$ cat src/rtl/rp2a03_dma_pkg.sv
// rp2a03_dma_pkg: shared states, default OAM data port address and count-width helper for the DMA engine
package rp2a03_dma_pkg;
    typedef enum logic [2:0] {
        S_IDLE,
        S_HALT,
        S_ALIGN,
        S_SPR_READ,
        S_SPR_WRITE,
        S_DMC_READ,
        S_DONE
    } dma_state_t;

    localparam logic [15:0] OAM_DATA_ADDR = 16'h2004;

    function automatic int cnt_w(input int len);
        return $clog2(len + 1);
    endfunction
endpackage

$ cat src/rtl/rp2a03_dma_gen.sv
// rp2a03_dma_gen: sprite/DMC DMA engine that halts the CPU, aligns to get/put parity and owns the bus
module rp2a03_dma_gen
    import rp2a03_dma_pkg::*;
#(
    parameter int                ADDR_W   = 16,
    parameter int                DATA_W   = 8,
    parameter int                SPR_LEN  = 256,
    parameter logic [ADDR_W-1:0] SPR_DEST = ADDR_W'(OAM_DATA_ADDR),
    parameter int                ALIGN_EN = 1
) (
    input  logic              clk,
    input  logic              rst,
    input  logic              i_cpu_clk,
    input  logic              i_spr_trig,
    input  logic              i_dmc_trig,
    input  logic              i_cpu_r_nw,
    input  logic [DATA_W-1:0] i_from_cpu,
    input  logic [DATA_W-1:0] i_from_ram,
    input  logic [ADDR_W-1:0] i_dmc_dma_addr,
    output logic [ADDR_W-1:0] o_a_out,
    output logic              o_dma_active,
    output logic              o_dma_r_nw,
    output logic [DATA_W-1:0] o_to_ram,
    output logic [DATA_W-1:0] o_dmc_data,
    output logic              o_dmc_ack,
    output logic              o_spr_busy
);
    localparam int CW = cnt_w(SPR_LEN);

    dma_state_t        r_state, w_state_nx, w_disp;
    logic              r_get_cyc, r_spr_pend, w_pend_nx, w_pend_eff;
    logic              w_next_get, w_dmc_req;
    logic [CW-1:0]     r_count, w_count_nx, w_count_inc;
    logic [DATA_W-1:0] r_page, w_page_nx;
    logic [ADDR_W-1:0] w_addr;

    // dispatch looks at the parity of the cycle being entered, not the one ending
    assign w_next_get  = (ALIGN_EN == 0) || !r_get_cyc;
    assign w_count_inc = r_count + 1'b1;
    assign w_pend_eff  = r_spr_pend && !(r_state == S_SPR_WRITE && w_count_inc == CW'(SPR_LEN));
    assign w_dmc_req   = i_dmc_trig && r_state != S_DMC_READ;
    assign w_disp      = (w_dmc_req && w_next_get)  ? S_DMC_READ :
                         (w_pend_eff && w_next_get) ? S_SPR_READ :
                         (w_pend_eff || w_dmc_req)  ? S_ALIGN    : S_DONE;
    assign w_addr      = (r_state == S_SPR_READ)  ? ADDR_W'({r_page, 8'(r_count)}) :
                         (r_state == S_SPR_WRITE) ? SPR_DEST :
                         (r_state == S_DMC_READ)  ? i_dmc_dma_addr : o_a_out;

    always_comb begin
        w_state_nx = r_state;
        w_pend_nx  = r_spr_pend;
        w_count_nx = r_count;
        w_page_nx  = r_page;
        case (r_state)
            S_IDLE: begin
                if (i_spr_trig) begin
                    w_pend_nx  = 1'b1;
                    w_count_nx = '0;
                    w_page_nx  = i_from_cpu;
                end
                if (i_spr_trig || i_dmc_trig) w_state_nx = S_HALT;
            end
            S_HALT:               if (i_cpu_r_nw) w_state_nx = w_disp;
            S_SPR_READ:           w_state_nx = S_SPR_WRITE;
            S_SPR_WRITE: begin
                w_count_nx = w_count_inc;
                w_pend_nx  = w_pend_eff;
                w_state_nx = w_disp;
            end
            S_ALIGN, S_DMC_READ:  w_state_nx = w_disp;
            S_DONE:               if (i_cpu_r_nw) w_state_nx = S_IDLE;
            default:              w_state_nx = S_IDLE;
        endcase
    end

    always_ff @(posedge clk) begin
        if (rst) begin
            r_state    <= S_IDLE;
            r_get_cyc  <= 1'b1;
            r_spr_pend <= 1'b0;
            r_count    <= '0;
            r_page     <= '0;
        end else if (i_cpu_clk) begin
            r_state    <= w_state_nx;
            r_get_cyc  <= !r_get_cyc;
            r_spr_pend <= w_pend_nx;
            r_count    <= w_count_nx;
            r_page     <= w_page_nx;
        end
    end

    always_ff @(posedge clk) begin
        if (rst) begin
            o_a_out      <= '0;
            o_dma_active <= 1'b0;
            o_dma_r_nw   <= 1'b1;
            o_to_ram     <= '0;
            o_dmc_data   <= '0;
            o_dmc_ack    <= 1'b0;
            o_spr_busy   <= 1'b0;
        end else begin
            o_a_out      <= w_addr;
            o_dma_active <= r_state != S_IDLE && r_state != S_DONE;
            o_dma_r_nw   <= r_state != S_SPR_WRITE;
            o_dmc_ack    <= r_state == S_DMC_READ;
            o_spr_busy   <= r_spr_pend;
            if (i_cpu_clk && r_state == S_SPR_READ) o_to_ram <= i_from_ram;
            if (i_cpu_clk && r_state == S_DMC_READ) o_dmc_data <= i_from_ram;
        end
    end
endmodule

$ cat config.mk
export PLATFORM = asap7
export DESIGN_NAME = rp2a03_dma_gen
export DESIGN_NICKNAME = d
export VERILOG_FILES = /design/src/rtl/rp2a03_dma_pkg.sv /design/src/rtl/rp2a03_dma_gen.sv
export SDC_FILE = /design/constraint.sdc
export NUM_CORES = 1
export LEC_CHECK = 0
export BUFFER_PORTS_ARGS = -buffer_cell BUFx4_ASAP7_75t_R
export CAP_MARGIN = 15
export CELL_PAD_IN_SITES_DETAIL_PLACEMENT = 1
export CELL_PAD_IN_SITES_GLOBAL_PLACEMENT = 1
export CORE_UTILIZATION = 34
export CORNER = BC
export CTS_CLUSTER_DIAMETER = 8
export DETAILED_ROUTE_END_ITERATION = 12
export PLACE_DENSITY = 0.76
export SETUP_SLACK_MARGIN = 50.0
export SLEW_MARGIN = 20
export SYNTH_ARGS = -nofsm -noshare
export SYNTH_HDL_FRONTEND = slang
export SYNTH_SLANG_ARGS = --single-unit
$ cat constraint.sdc
# times in ps, capacitances in fF
create_clock -name clk -period 180 [get_ports clk]
set_input_delay 18 -clock clk [delete_from_list [all_inputs] [get_ports clk]]
set_output_delay 18 -clock clk [all_outputs]
set_load 1 [all_outputs]
Word level (Yosys, flattened, before mapping)

Cells that the tools add are included.

Equality and inequality tests: 14
Reduce and logical (&&, ||, !) cells: 20
Muxes and demuxes: 14
Add/sub/neg operators: 1

Operators with widths:

| cell                  | number |
|---|---|
| $mux W16              | 3 |
| $mux W3               | 6 |
| $pmux W9 S2           | 1 |
| $pmux W3 S5           | 1 |
| $add A9 B1 Y9 const B | 1 |
| $eq A3 B3 Y1 const B  | 3 |
| $eq A9 B9 Y1 const B  | 1 |
| $mux W9               | 1 |
| $ne A3 B3 Y1 const B  | 3 |
| $logic_and A1 B1 Y1   | 8 |
| $ne A2 B2 Y1 const B  | 4 |
| $eq A3 B2 Y1 const B  | 2 |
| $reduce_and A3 Y1     | 2 |
| $reduce_bool A3 Y1    | 2 |
| $reduce_and A4 Y1     | 1 |
| $eq A3 B1 Y1 const B  | 1 |
| $logic_not A3 Y1      | 1 |
| $reduce_or A3 Y1      | 1 |
| $logic_not A1 Y1      | 2 |
| $logic_or A1 B1 Y1    | 2 |
| $pmux W1 S2           | 1 |
| $reduce_bool A2 Y1    | 1 |
| $mux W1               | 1 |

Flip-flop bits (word level): 58

Longest topological paths before layout

Gate-level depths: netlist (run 1).

Word-level depth: 11
Mapped depth: 8
Mapped depth without buffers: 5

Worst setup path after synthesis (run 1)

OpenSTA, ideal clock, no wires.

Path type: reg-to-reg
Start: register r_count[0]
End: register r_state[2]
Stages on the path, launching flop included: 7
Setup time: 13.2 ps
Data required time: 166.8 ps
Arrival time: 181.4 ps
Buffers on the path: 1
Setup slack: -14.5 ps
Cells stage by stage: DFFHQNx1 OR3x1 OR2x2 BUFx6f OR5x1 AO221x1 AOI221x1

Cells in the longest elaborated chain, start to end: 11
Elaborated cells between the ends (all ways): 12
Those cells by class: add/sub: 1; eq/ne: 1; mux: 5; reduce/logical: 5

RTL lines:

| element                | RTL line             | source |
|---|---|---|
| from (decl)            | rp2a03_dma_gen.sv:33 | `logic [CW-1:0] r_count, w_count_nx, w_count_inc;` |
| from (signal assigned) | rp2a03_dma_gen.sv:87 | `r_count <= w_count_nx;` |
| $add A9 B1 Y9 *        | rp2a03_dma_gen.sv:39 | `assign w_count_inc = r_count + 1'b1;` |
| $eq A9 B9 Y1 *         | rp2a03_dma_gen.sv:40 | `assign w_pend_eff = r_spr_pend && !(r_state == S_SPR_WRITE && w_count_inc == CW'(SPR_LEN));` |
| $logic_and A1 B1 Y1 *  | rp2a03_dma_gen.sv:40 |  |
| $logic_not A1 Y1 *     | rp2a03_dma_gen.sv:40 |  |
| $logic_and A1 B1 Y1 *  | rp2a03_dma_gen.sv:40 |  |
| $logic_or A1 B1 Y1     | rp2a03_dma_gen.sv:44 | `(w_pend_eff \|\| w_dmc_req) ? S_ALIGN : S_DONE;` |
| $mux W3                | rp2a03_dma_gen.sv:44 |  |
| $mux W3 *              | rp2a03_dma_gen.sv:43 | `(w_pend_eff && w_next_get) ? S_SPR_READ :` |
| $mux W3 *              | rp2a03_dma_gen.sv:42 | `assign w_disp = (w_dmc_req && w_next_get) ? S_DMC_READ :` |
| $mux W3                | rp2a03_dma_gen.sv:63 | `S_HALT: if (i_cpu_r_nw) w_state_nx = w_disp;` |
| $pmux W3 S5 *          | rp2a03_dma_gen.sv:54 | `case (r_state)` |
| to (signal assigned)   | rp2a03_dma_gen.sv:84 | `r_state <= w_state_nx;` |
| to (decl)              | rp2a03_dma_gen.sv:30 | `dma_state_t r_state, w_state_nx, w_disp;` |

Mark *: on every way between the ends. The rest lies on a longest branch, timed or not. The select of a mux whose other input is x is not followed.
A chain may end at the register's enable or synchronous reset.

Worst setup path in the final report (run 1)

Start: register r_state[1]
End: register r_count[6]

Cells in the longest elaborated chain, start to end: 3
Elaborated cells between the ends (all ways): 6
Those cells by class: eq/ne: 2; mux: 1; reduce/logical: 3

RTL lines:

| element                                                             | RTL line |
|---|---|
| $eq A3 B3 Y1 or $logic_not A3 Y1 (tied branches)                    | rp2a03_dma_gen.sv:54 |
| $reduce_bool A2 Y1 (no source line) or $ne A2 B2 Y1 (tied branches) | n/a |
| $reduce_and A3 Y1 (no source line)                                  | n/a |

Several ways; a longest one is shown, not always the timed one.

==> results of run 1 <==
## cell families (layout without fill, tap and decap cells)
kind of cell	count (synthesis)	after routing	synth area share
and+or+nand+nor	85	88	0.195
buffers and inverters	69	248	0.0956
DFF	58	58	0.427
xor gates and xnor gates	6	6	0.0243
AOI/OAI and AO/OA	83	83	0.259
## synth_stat cells, types with 7 or more instances
cell	number	area, µm²
OA211x2	25	2.92
NOR2x1	7	0.612
AO221x1	17	2.48
NAND2x1	37	3.24
AOI21x1	18	2.10
DFFHQNx1	58	16.9
AO21x1	11	0.962
BUFx2	12	0.875
AND2x2	11	0.962
AND3x1	9	0.787
INVx1	49	2.14
OR3x1	8	0.700
## per-layer routing
| layer | vias up | part of all wire | global-route usage |
|---|---|---|---|
| M1 | 1384 | - | - |
| M2 | 1850 | 0.37 | 0.160 |
| M3 | 161 | 0.52 | 0.169 |
| M4 | 41 | 0.079 | 0.0338 |
| M5 | 0 | 0.026 | 0.0223 |
| M6 | 0 | 0 | 0 |
| M7 | - | 0 | 0 |
## where the power goes
part	total [µW]	switching [µW]	internal (µW)
Sequential	591	32.2	559
Clock	539	188	351
Combinational	491	202	290
Total	1620	422	1200
## state kept, by name (all words and copies together) (netlist names), 3 cells and up
register and count:
o_a_out 16, o_dmc_data 8, o_to_ram 8, r_count 9, r_page 8, r_state 3
## final cells by class
| class | instances | share of cell area |
|---|---|---|
| multi-input combinational | 177 | 0.324 |
| timing repair buffer | 182 | 0.296 |
| sequential | 58 | 0.269 |
| clock buffer | 15 | 0.0374 |
| inverter | 50 | 0.0372 |
| tap | 78 | 0.0360 |
| clock inverter | 1 | 0.00115 |
## worst max path at each step
stage / from / end / slack (ps)
after floorplan: r_count[0] / r_state[2] / -6
after global placement: r_state[2] / r_count[4] / 3
after detailed placement: r_state[2] / r_count[4] / -0.1
after CTS: r_count[0] / r_state[2] / 7
after global routing: r_state[1] / r_count[2] / 1
final: r_state[1] / r_count[6] / 5
## per-stage QoR
stage                     hold slack [ps]  setup slack, ps  power (µW)   util  TNS [ps]
final                                4.51             4.54        1620  0.558         0
after global routing                 2.26             1.20        1660  0.558         0
after CTS                            2.98             7.42        1580  0.538         0
after floorplan                      28.7            -6.15         838      -     -20.5
after global placement               35.9             2.84         941  0.447         0
after detailed placement             36.3           -0.145         945  0.447    -0.145
## what timing repair did
action                     in CTS  in global routing
gates resized for setup        51                 27
hold endpoints to repair       25                  0
setup endpoints to repair      85                 90
pin swaps                      33                 20
setup buffers                  49                 18
gates cloned                    6                  1
hold buffers                   17                  0
## critical path, delay by kind of cell (launching register included)
kind,cells,cell delay [ps]
simple gates,3,71
flops,1,53
xor+xnor,1,25
compound gates,1,17
==> qor.txt, run 1 <==
Outcome: completed
Post-Synthesis Cells: 301
Kind of critical path: reg2reg
Routed vias: 3436
Iteration-0 DRC count of the detailed router: 53
M3 wire length: 576 µm
Crit path max fanout: 5
Port Buffers: 73
Syn-to-layout area delta: 59.3%
Most frequent cells in the layout: BUFx3, DFFHQNx1, BUFx4
FF+latch count, synth: 58
Slowest CP cell: DFFHQNx2
Full die area: 164 µm²
Final ANT Viol Nets: 0
Clock Tree Root: BUFx4
Diodes inserted: 0
Tot GR Track Use: 0.0792
Period utilization: 0.975
Max Cap Viol: 0
Pins Over Slew Limit: 0
Worst R2R End: r_count[6]
Rel. slew slack: 0.830
Worst Hold Depth: 4
Final setup vio count: 0
GRT overflow: 0
Worst path required time: 219 ps
Layout cell share with drive strength beyond 1: 0.559
M2 WL: 415 µm
CP Capture Type: flop
Worst Tran Pin Value: 54.3 ps
RSZ-0062 raised after global routing: yes
Post-synth top flop: DFFHQNx1
Dpl hpwl: 667 µm
Hold Path Origin: i_dmc_dma_addr[5]
Sequential area share after synthesis: 0.427
Most common cell after layout, fill and taps aside: BUFx3
Inst Count DP: 454
Clock Skew: 2.77 ps
Clock Path Buffers: 2
Ys Warns: 1
Async SR Flop Fraction: 0
DRC Markers: 0
Die Wd: 12.8 µm
Hold WC Path Type: in2reg
Cell row count: 39
Synth cell types: 28
Mapped Avg Cell Area: 0.132 µm²
Leakage: 0.0475 µW
M4 WL: 88 µm
Critical-path cell list: AND3x4 -> OAI21x1 -> OR4x1 -> XOR2x2 -> AND2x2
Max Freq: 5700 MHz
Drt first pass iters: 4
R2R depth: 5
First-pass GRT wire length: 1.64 mm
Vias in the first global route: 3327
Post-Syn Area: 39.6 µm²
WP data arrival: 214 ps
Post-Route WL: 1.11 mm
Vert. Die Dim: 12.8 µm
Multi-input gate area: 20.4 µm²
Reg-to-Reg Start: r_state[1]
Pwr Density: 25700 nW/µm²
Post-synth net total: 339
Hold Path Sink: o_a_out[5]
Largest stage delay on the critical path: 53 ps
CTS tree: done
Element type at the critical path start: flop
Initial core utilization: 0.350
TritonCTS Buffers: 9
# H-tree levels: 3
Worst-Skew Late Latency: 46 ps
Nets@finish: 516
Fillcell total: 785
R2R setup slack: 5 ps
Ports: 74
Clk sink count: 58
Non-Filler Instances: 561
GP Congestion: 0.518
Core area: 113 µm²
Largest net degree at the start of global routing: 27
Final Hold Viols: 0
Register Area: 17.0 µm²
Via density: 6.12
DR WL/cell: 1.98 µm
Max VDD drop: 0.0112 V
DP Area: 50.6 µm²
Final critical-path required period: 175 ps
Clock-pin transition on the worst setup and hold timing paths: 15 ps
Finished layout cell area: 63.2 µm²
Note: power is estimated with default switching activity, not from simulation.
==> run 2, diff against run 1 <==
Settings changed: CELL_PAD_IN_SITES_DETAIL_PLACEMENT 1 to 0, CELL_PAD_IN_SITES_GLOBAL_PLACEMENT 1 to 2, CORE_UTILIZATION 34 to 31, CTS_BUF_LIST set to BUFx16f_ASAP7_75t_R, PLACE_DENSITY 0.76 to 0.82.
==> qor.txt, run 2 (same netlist as run 1, synthesis figures left out) <==
Outcome: completed (unchanged)
TritonCTS Buffers: 9 (unchanged)
Worst Tran Pin Value: 41.5 ps (was 54.3 ps)
Drt first pass iters: 4 (unchanged)
DP Area: 50.9 µm² (was 50.6 µm²)
DR WL/cell: 1.90 µm (was 1.98 µm)
Initial core utilization: 0.319 (was 0.350)
Most common cell after layout, fill and taps aside: BUFx4 (was BUFx3)
Max FFs per register: 16 (unchanged)
WP data arrival: 199 ps (was 214 ps)
Tot GR Track Use: 0.0652 (was 0.0792)
Ports: 74 (unchanged)
CTS tree: done (unchanged)
Pwr Density: 30100 nW/µm² (was 25700 nW/µm²)
Period utilization: 0.959 (was 0.975)
Worst-Skew Late Latency: 37 ps (was 46 ps)
Final ANT Viol Nets: 0 (unchanged)
CP Capture Type: flop (unchanged)
Clock-pin transition on the worst setup and hold timing paths: 8 ps (was 15 ps)
Full die area: 177 µm² (was 164 µm²)
Pins Over Slew Limit: 0 (unchanged)
First-pass GRT wire length: 1.46 mm (was 1.64 mm)
Kind of critical path: reg2reg (unchanged)
Crit path max fanout: 4 (was 5)
RSZ-0062 raised after global routing: yes (unchanged)
GP Congestion: 0.510 (was 0.518)
Hold WC Path Type: in2reg (unchanged)
Switching pwr: 456 µW (was 422 µW)
Via density: 6.24 (was 6.12)
Nets@finish: 462 (was 516)
Diodes inserted: 0 (unchanged)
Die Wd: 13.3 µm (was 12.8 µm)
Max VDD drop: 0.0154 V (was 0.0112 V)
Sw Ratio: 0.257 (was 0.260)
Cell row count: 41 (was 39)
Rel. slew slack: 0.870 (was 0.830)
Finished layout cell area: 58.8 µm² (was 63.2 µm²)
Clock Skew: 3.26 ps (was 2.77 ps)
Max Cap Viol: 0 (unchanged)
Largest regs: o_a_out: 16 flops, r_count: 9 flops (unchanged)
Clock Path Buffers: 2 (unchanged)
Final critical-path required period: 173 ps (was 175 ps)
Max Freq: 5790 MHz (was 5700 MHz)
Register share of total power: 0.338 (was 0.365)
Final setup vio count: 0 (unchanged)
Final WS setup: 7.35 ps (was 4.54 ps)
Vias in the first global route: 2998 (was 3327)
Core area: 124 µm² (was 113 µm²)
Min Hold Slack: 7.11 ps (was 4.51 ps)
Vert. Die Dim: 13.3 µm (was 12.8 µm)
Comb power frac: 0.233 (was 0.303)
Routed vias: 3191 (was 3436)
Most frequent cells in the layout: BUFx4, DFFHQNx1, INVx1 (was BUFx3, DFFHQNx1, BUFx4)
Clk sink count: 58 (unchanged)
Syn-to-layout area delta: 48.4% (was 59.3%)
Worst path required time: 207 ps (was 219 ps)
Dpl hpwl: 661 µm (was 667 µm)
Post-Place Worst Slack: 1.84 ps (was -0.145 ps)
Element type at the critical path start: flop (unchanged)
Clock Tree Root: BUFx16f (was BUFx4)
Largest reg by FF count: o_a_out (unchanged)
Post-Route WL: 973 µm (was 1.11 mm)
Final core utilization: 0.473 (was 0.558)
Iteration-0 DRC count of the detailed router: 101 (was 53)
Clock share of power: 0.429 (was 0.332)
Port Buffers: 73 (unchanged)
Cts hold-fix bufs: 0 (was 17)
GRT overflow: 0 (unchanged)
Leakage: 0.0418 µW (was 0.0475 µW)
DRC Markers: 0 (unchanged)
# H-tree levels: 3 (unchanged)
Final Hold Viols: 0 (unchanged)
Cell-internal power: 1310 µW (was 1200 µW)
Layout cell share with drive strength beyond 1: 0.485 (was 0.559)
Largest net degree at the start of global routing: 19 (was 27)
[run 2: cell count changes in the layout (fill, tap and decap cells not counted), moves of 3 or more]
cell     previous run  this run
BUFx12              4         0
BUFx4              48        73
BUFx4f             34         0
BUFx16f             0        10
INVx1              44        47
BUFx3              71        36
BUFx2              18         1
[run 2: final cells by class]
cell class	instances	area [µm²]
inverter	50	2.33
clock buffer	10	3.21
tap	82	2.39
fill	637	65.5
multi-input combinational	178	20.4
sequential	58	17.0
clock inverter	6	0.365
timing repair buffer	127	13.2
[run 2: power groups by stage]
| stage | Clock (µW) | Combinational, µW | Sequential, µW |
|---|---|---|---|
| finish | 759 | 412 | 599 |
| CTS | 763 | 362 | 599 |
| floorplan | 0 | 234 | 604 |
| detailed placement | 0 | 340 | 609 |
| global route | 784 | 429 | 601 |
| global placement | 0 | 339 | 608 |
[run 2: per-stage QoR]
stage / TNS [ps] / total power (µW) / cells
final: 0 / 1770 / 511
after global routing: 0 / 1810 / 511
after global placement: 0 / 947 / 460
after floorplan: -20.5 / 838 / 301
after CTS: 0 / 1720 / 491
after detailed placement: 0 / 949 / 460
[run 2: what timing repair did]
action,CTS,global route
resized for setup,7,26
pin swaps,12,11
setup buffers,13,17
setup endpoints to repair,54,54
hold endpoints to repair,0,0
gates cloned,2,3
[run 2: path summary, 6_finish.rpt]
path | from | to | slack (ps) | cells after the start
hold / removal | i_from_ram[2] | o_dmc_data[2] | 7 | 2
setup reg to reg | r_count[0] | r_count[5] | 7 | 6
hold reg to reg | o_a_out[11] | o_a_out[11] | 36 | 1
setup / recovery | r_count[0] | r_count[5] | 7 | 6
[run 2: routing by layer]
metal / share of wire / wire length, µm / global-route usage / up-vias
M5: 0.042 / 41 / 0.0274 / 0
M4: 0.075 / 73 / 0.0215 / 58
M1: - / - / - / 1276
M3: 0.46 / 447 / 0.122 / 184
M6: 0 / 0 / 0 / 0
M7: 0 / 0 / 0 / -
M2: 0.42 / 410 / 0.150 / 1673
[run 2: worst max-delay path: stages (launching register included)]
cell and delay (ps):
DFFHQNx2 41, OR3x1 24, OR2x2 21, BUFx3 15, OR3x1 22, XOR2x2 25
AND2x2 14
==> run 3, diff against run 2 <==
Settings changed: ABC_AREA set to 1.
==> qor.txt, run 3 <==
Outcome: completed (unchanged)
Dpl hpwl: 730 µm (was 661 µm)
DR WL/cell: 1.80 µm (was 1.90 µm)
Post-Route WL: 961 µm (was 973 µm)
Ports: 74 (unchanged)
FF+latch count, synth: 58 (unchanged)
Syn-to-layout area delta: 40.7% (was 48.4%)
Worst path required time: 207 ps (about the same)
Clk sink count: 58 (unchanged)
Sequential area share after synthesis: 0.405 (was 0.427)
Routed vias: 3307 (was 3191)
Slowest CP cell: DFFHQNx2 (unchanged)
Leakage: 0.0393 µW (was 0.0418 µW)
Max Freq: 5710 MHz (was 5790 MHz)
First-pass GRT wire length: 1.48 mm (was 1.46 mm)
Post-Place Worst Slack: 3.09 ps (was 1.84 ps)
Vert. Die Dim: 13.6 µm (was 13.3 µm)
Final ANT Viol Nets: 0 (unchanged)
R2R depth: 8 (was 6)
Largest stage delay on the critical path: 47 ps (was 41 ps)
Hold Path Origin: i_dmc_dma_addr[10] (was i_from_ram[2])
Period utilization: 0.972 (was 0.959)
Post-Syn Area: 41.7 µm² (was 39.6 µm²)
Post-synth top flop: DFFHQNx1 (unchanged)
Port Buffers: 73 (unchanged)
Max Cap Viol: 0 (unchanged)
CP Capture Type: flop (unchanged)
Non-Filler Instances: 534 (was 511)
Hold Path Sink: o_a_out[10] (was o_dmc_data[2])
DRC Markers: 0 (unchanged)
Post-Synthesis Cells: 327 (was 301)
TritonCTS Buffers: 9 (unchanged)
Mapped Avg Cell Area: 0.128 µm² (was 0.132 µm²)
Kind of critical path: reg2reg (unchanged)
Area leader, netlist: DFFHQNx1 (unchanged)
Core area: 131 µm² (was 124 µm²)
Worst Hold Depth: 3 (was 2)
Worst-Skew Late Latency: 37 ps (about the same)
Crit path max fanout: 4 (unchanged)
WP data arrival: 202 ps (was 199 ps)
Worst R2R End: r_state[2] (was r_count[5])
Most frequent cells in the layout: BUFx4, INVx1, DFFHQNx1 (was BUFx4, DFFHQNx1, INVx1)
Pins Over Slew Limit: 0 (unchanged)
GRT overflow: 0 (unchanged)
Pwr Density: 30000 nW/µm² (was 30100 nW/µm²)
Final setup vio count: 0 (unchanged)
Clock Skew: 2.93 ps (was 3.26 ps)
Most common cell in the netlist: INVx1 (was DFFHQNx1)
R2R setup slack: 5 ps (was 7 ps)
Share of the synthesized area in the top cell type: 0.405 (was 0.427)
# H-tree levels: 3 (unchanged)
Drt first pass iters: 4 (unchanged)
Post-synth net total: 365 (was 339)
Critical-path cell list: INVx3 -> NAND2x1 -> NOR2x2 -> BUFx3 -> NOR2x2 -> AND2x2 -> OAI21x1 -> AOI21x1 (was OR3x1 -> OR2x2 -> BUFx3 -> OR3x1 -> XOR2x2 -> AND2x2)
Clock Tree Root: BUFx16f (unchanged)
Max VDD drop: 0.00838 V (was 0.0154 V)
Synth top cells by count: INVx1, DFFHQNx1, AOI21x1 (was DFFHQNx1, INVx1, NAND2x1)
Final Hold Viols: 0 (unchanged)
Comb power frac: 0.264 (was 0.233)
Tot GR Track Use: 0.0648 (was 0.0652)
GP Congestion: 0.549 (was 0.510)
Final core utilization: 0.448 (was 0.473)
Hold WC Path Type: in2reg (unchanged)
Largest net degree at the start of global routing: 24 (was 19)
Finished layout cell area: 58.7 µm² (was 58.8 µm²)
Initial core utilization: 0.319 (about the same)
Cell row count: 42 (was 41)
Rel. slew slack: 0.874 (was 0.870)
Clock share of power: 0.394 (was 0.429)
Cell-internal power: 1270 µW (was 1310 µW)
Most common cell after layout, fill and taps aside: BUFx4 (unchanged)
Clock Path Buffers: 2 (unchanged)
Die Wd: 13.6 µm (was 13.3 µm)
Worst path most repeated cell: NOR2x2 (was OR3x1)
CTS tree: done (unchanged)
Diodes inserted: 0 (unchanged)
Iteration-0 DRC count of the detailed router: 42 (was 101)
Switching pwr: 486 µW (was 456 µW)
Ys Warns: 1 (unchanged)
RSZ-0062 raised after global routing: yes (unchanged)
Final WS setup: 4.97 ps (was 7.35 ps)
Inst Count DP: 504 (was 460)
Clock-pin transition on the worst setup and hold timing paths: 8 ps (about the same)
Worst Tran Pin Value: 40.3 ps (was 41.5 ps)
Via density: 6.19 (was 6.24)
Synth area leaders: DFFHQNx1, AOI21x1, INVx1 (was DFFHQNx1, NAND2x1, OA211x2)
Max FFs per register: 16 (unchanged)
Fillcell total: 663 (was 637)
Sw Ratio: 0.276 (was 0.257)
DP Area: 53.9 µm² (was 50.9 µm²)
Min Hold Slack: 1.21 ps (was 7.11 ps)
Vias in the first global route: 3061 (was 2998)
Final critical-path required period: 175 ps (was 173 ps)
Register share of total power: 0.342 (was 0.338)
Largest reg by FF count: o_a_out (unchanged)
Nets@finish: 484 (was 462)
Async SR Flop Fraction: 0 (unchanged)
Largest regs: o_a_out: 16 flops, r_count: 9 flops (unchanged)
Layout cell share with drive strength beyond 1: 0.447 (was 0.485)
Reg-to-Reg Start: r_state[0] (was r_count[0])
Element type at the critical path start: flop (unchanged)
Full die area: 185 µm² (was 177 µm²)
Synth cell types: 32 (was 28)
[run 3: cell count changes in the layout (fill, tap and decap cells not counted), moves of 7 or more]
cell and change:
AOI22x1 +14, OA21x2 +7, NOR2x1 +7, INVx1 +15, AO221x1 -17, NAND2x1 -13
AO21x1 +10
[run 3: worst max path at each step]
stage               depth (start not counted)       start          end
floorplan                                   7  r_state[1]   r_count[5]
global placement                            8  r_state[0]   r_state[2]
detailed placement                          7  r_state[1]   r_state[0]
CTS                                         8  r_state[0]   r_state[2]
global route                                7  r_state[0]  o_a_out[15]
finish                                      8  r_state[0]   r_state[2]
[run 3: logic make-up (layout without fill, tap and decap cells)]
kind of cell / Yosys count / after routing / share of synthesized area
buffers and inverters: 82 / 204 / 0.108
AND/OR/NAND/NOR: 82 / 83 / 0.197
flip-flops: 58 / 58 / 0.405
XOR/XNOR: 1 / 1 / 0.00384
AO/OA/AOI/OAI: 104 / 104 / 0.286
[run 3: layer usage]
| layer | share of wire | track usage | wire length [µm] | vias to the layer above |
|---|---|---|---|---|
| M6 | 0 | 0 | 0 | 0 |
| M3 | 0.45 | 0.116 | 434 | 191 |
| M4 | 0.082 | 0.0226 | 79 | 55 |
| M7 | 0 | 0 | 0 | - |
| M2 | 0.41 | 0.150 | 397 | 1721 |
| M5 | 0.051 | 0.0305 | 49 | 0 |
| M1 | - | - | - | 1340 |
[run 3: final cells by class]
type | count | area [µm²] | area share
clock buffer | 9 | 2.89 | 0.0492
clock inverter | 6 | 0.335 | 0.00571
inverter | 67 | 3.13 | 0.0534
multi-input combinational | 188 | 20.6 | 0.351
sequential | 58 | 17.0 | 0.289
tap | 84 | 2.45 | 0.0417
timing repair buffer | 122 | 12.3 | 0.210
[run 3: per-stage QoR]
stage               power, µW  TNS [ps]
global placement         1050         0
global route             1800         0
detailed placement       1050         0
floorplan                 900     -47.3
finish                   1760         0
CTS                      1760         0
[run 3: repair_timing]
item / in CTS / in global routing
setup buffers: 3 / 3
pin swaps: 3 / 4
hold buffers: 6 / 1
setup endpoints to repair: 56 / 56
cloned: 1 / 1
endpoints found under the hold margin: 6 / 1
resized for setup: 5 / 3
[run 3: power groups by stage]
stage / Sequential, µW / Clock (µW) / Combinational [µW]
5_1_grt: 603 / 714 / 485
2_1_floorplan: 610 / 0 / 291
3_5_place_dp: 611 / 0 / 442
6_report: 601 / 694 / 464
4_1_cts: 601 / 698 / 459
3_3_place_gp: 611 / 0 / 441
[run 3: worst max-delay path: cells and delay by family, from the launching register on]
kind	cells	cell delay (ps)
AO/OA/AOI/OAI	2	18
buffers and inverters	2	31
flip-flops	1	47
AND/OR/NAND/NOR	4	66
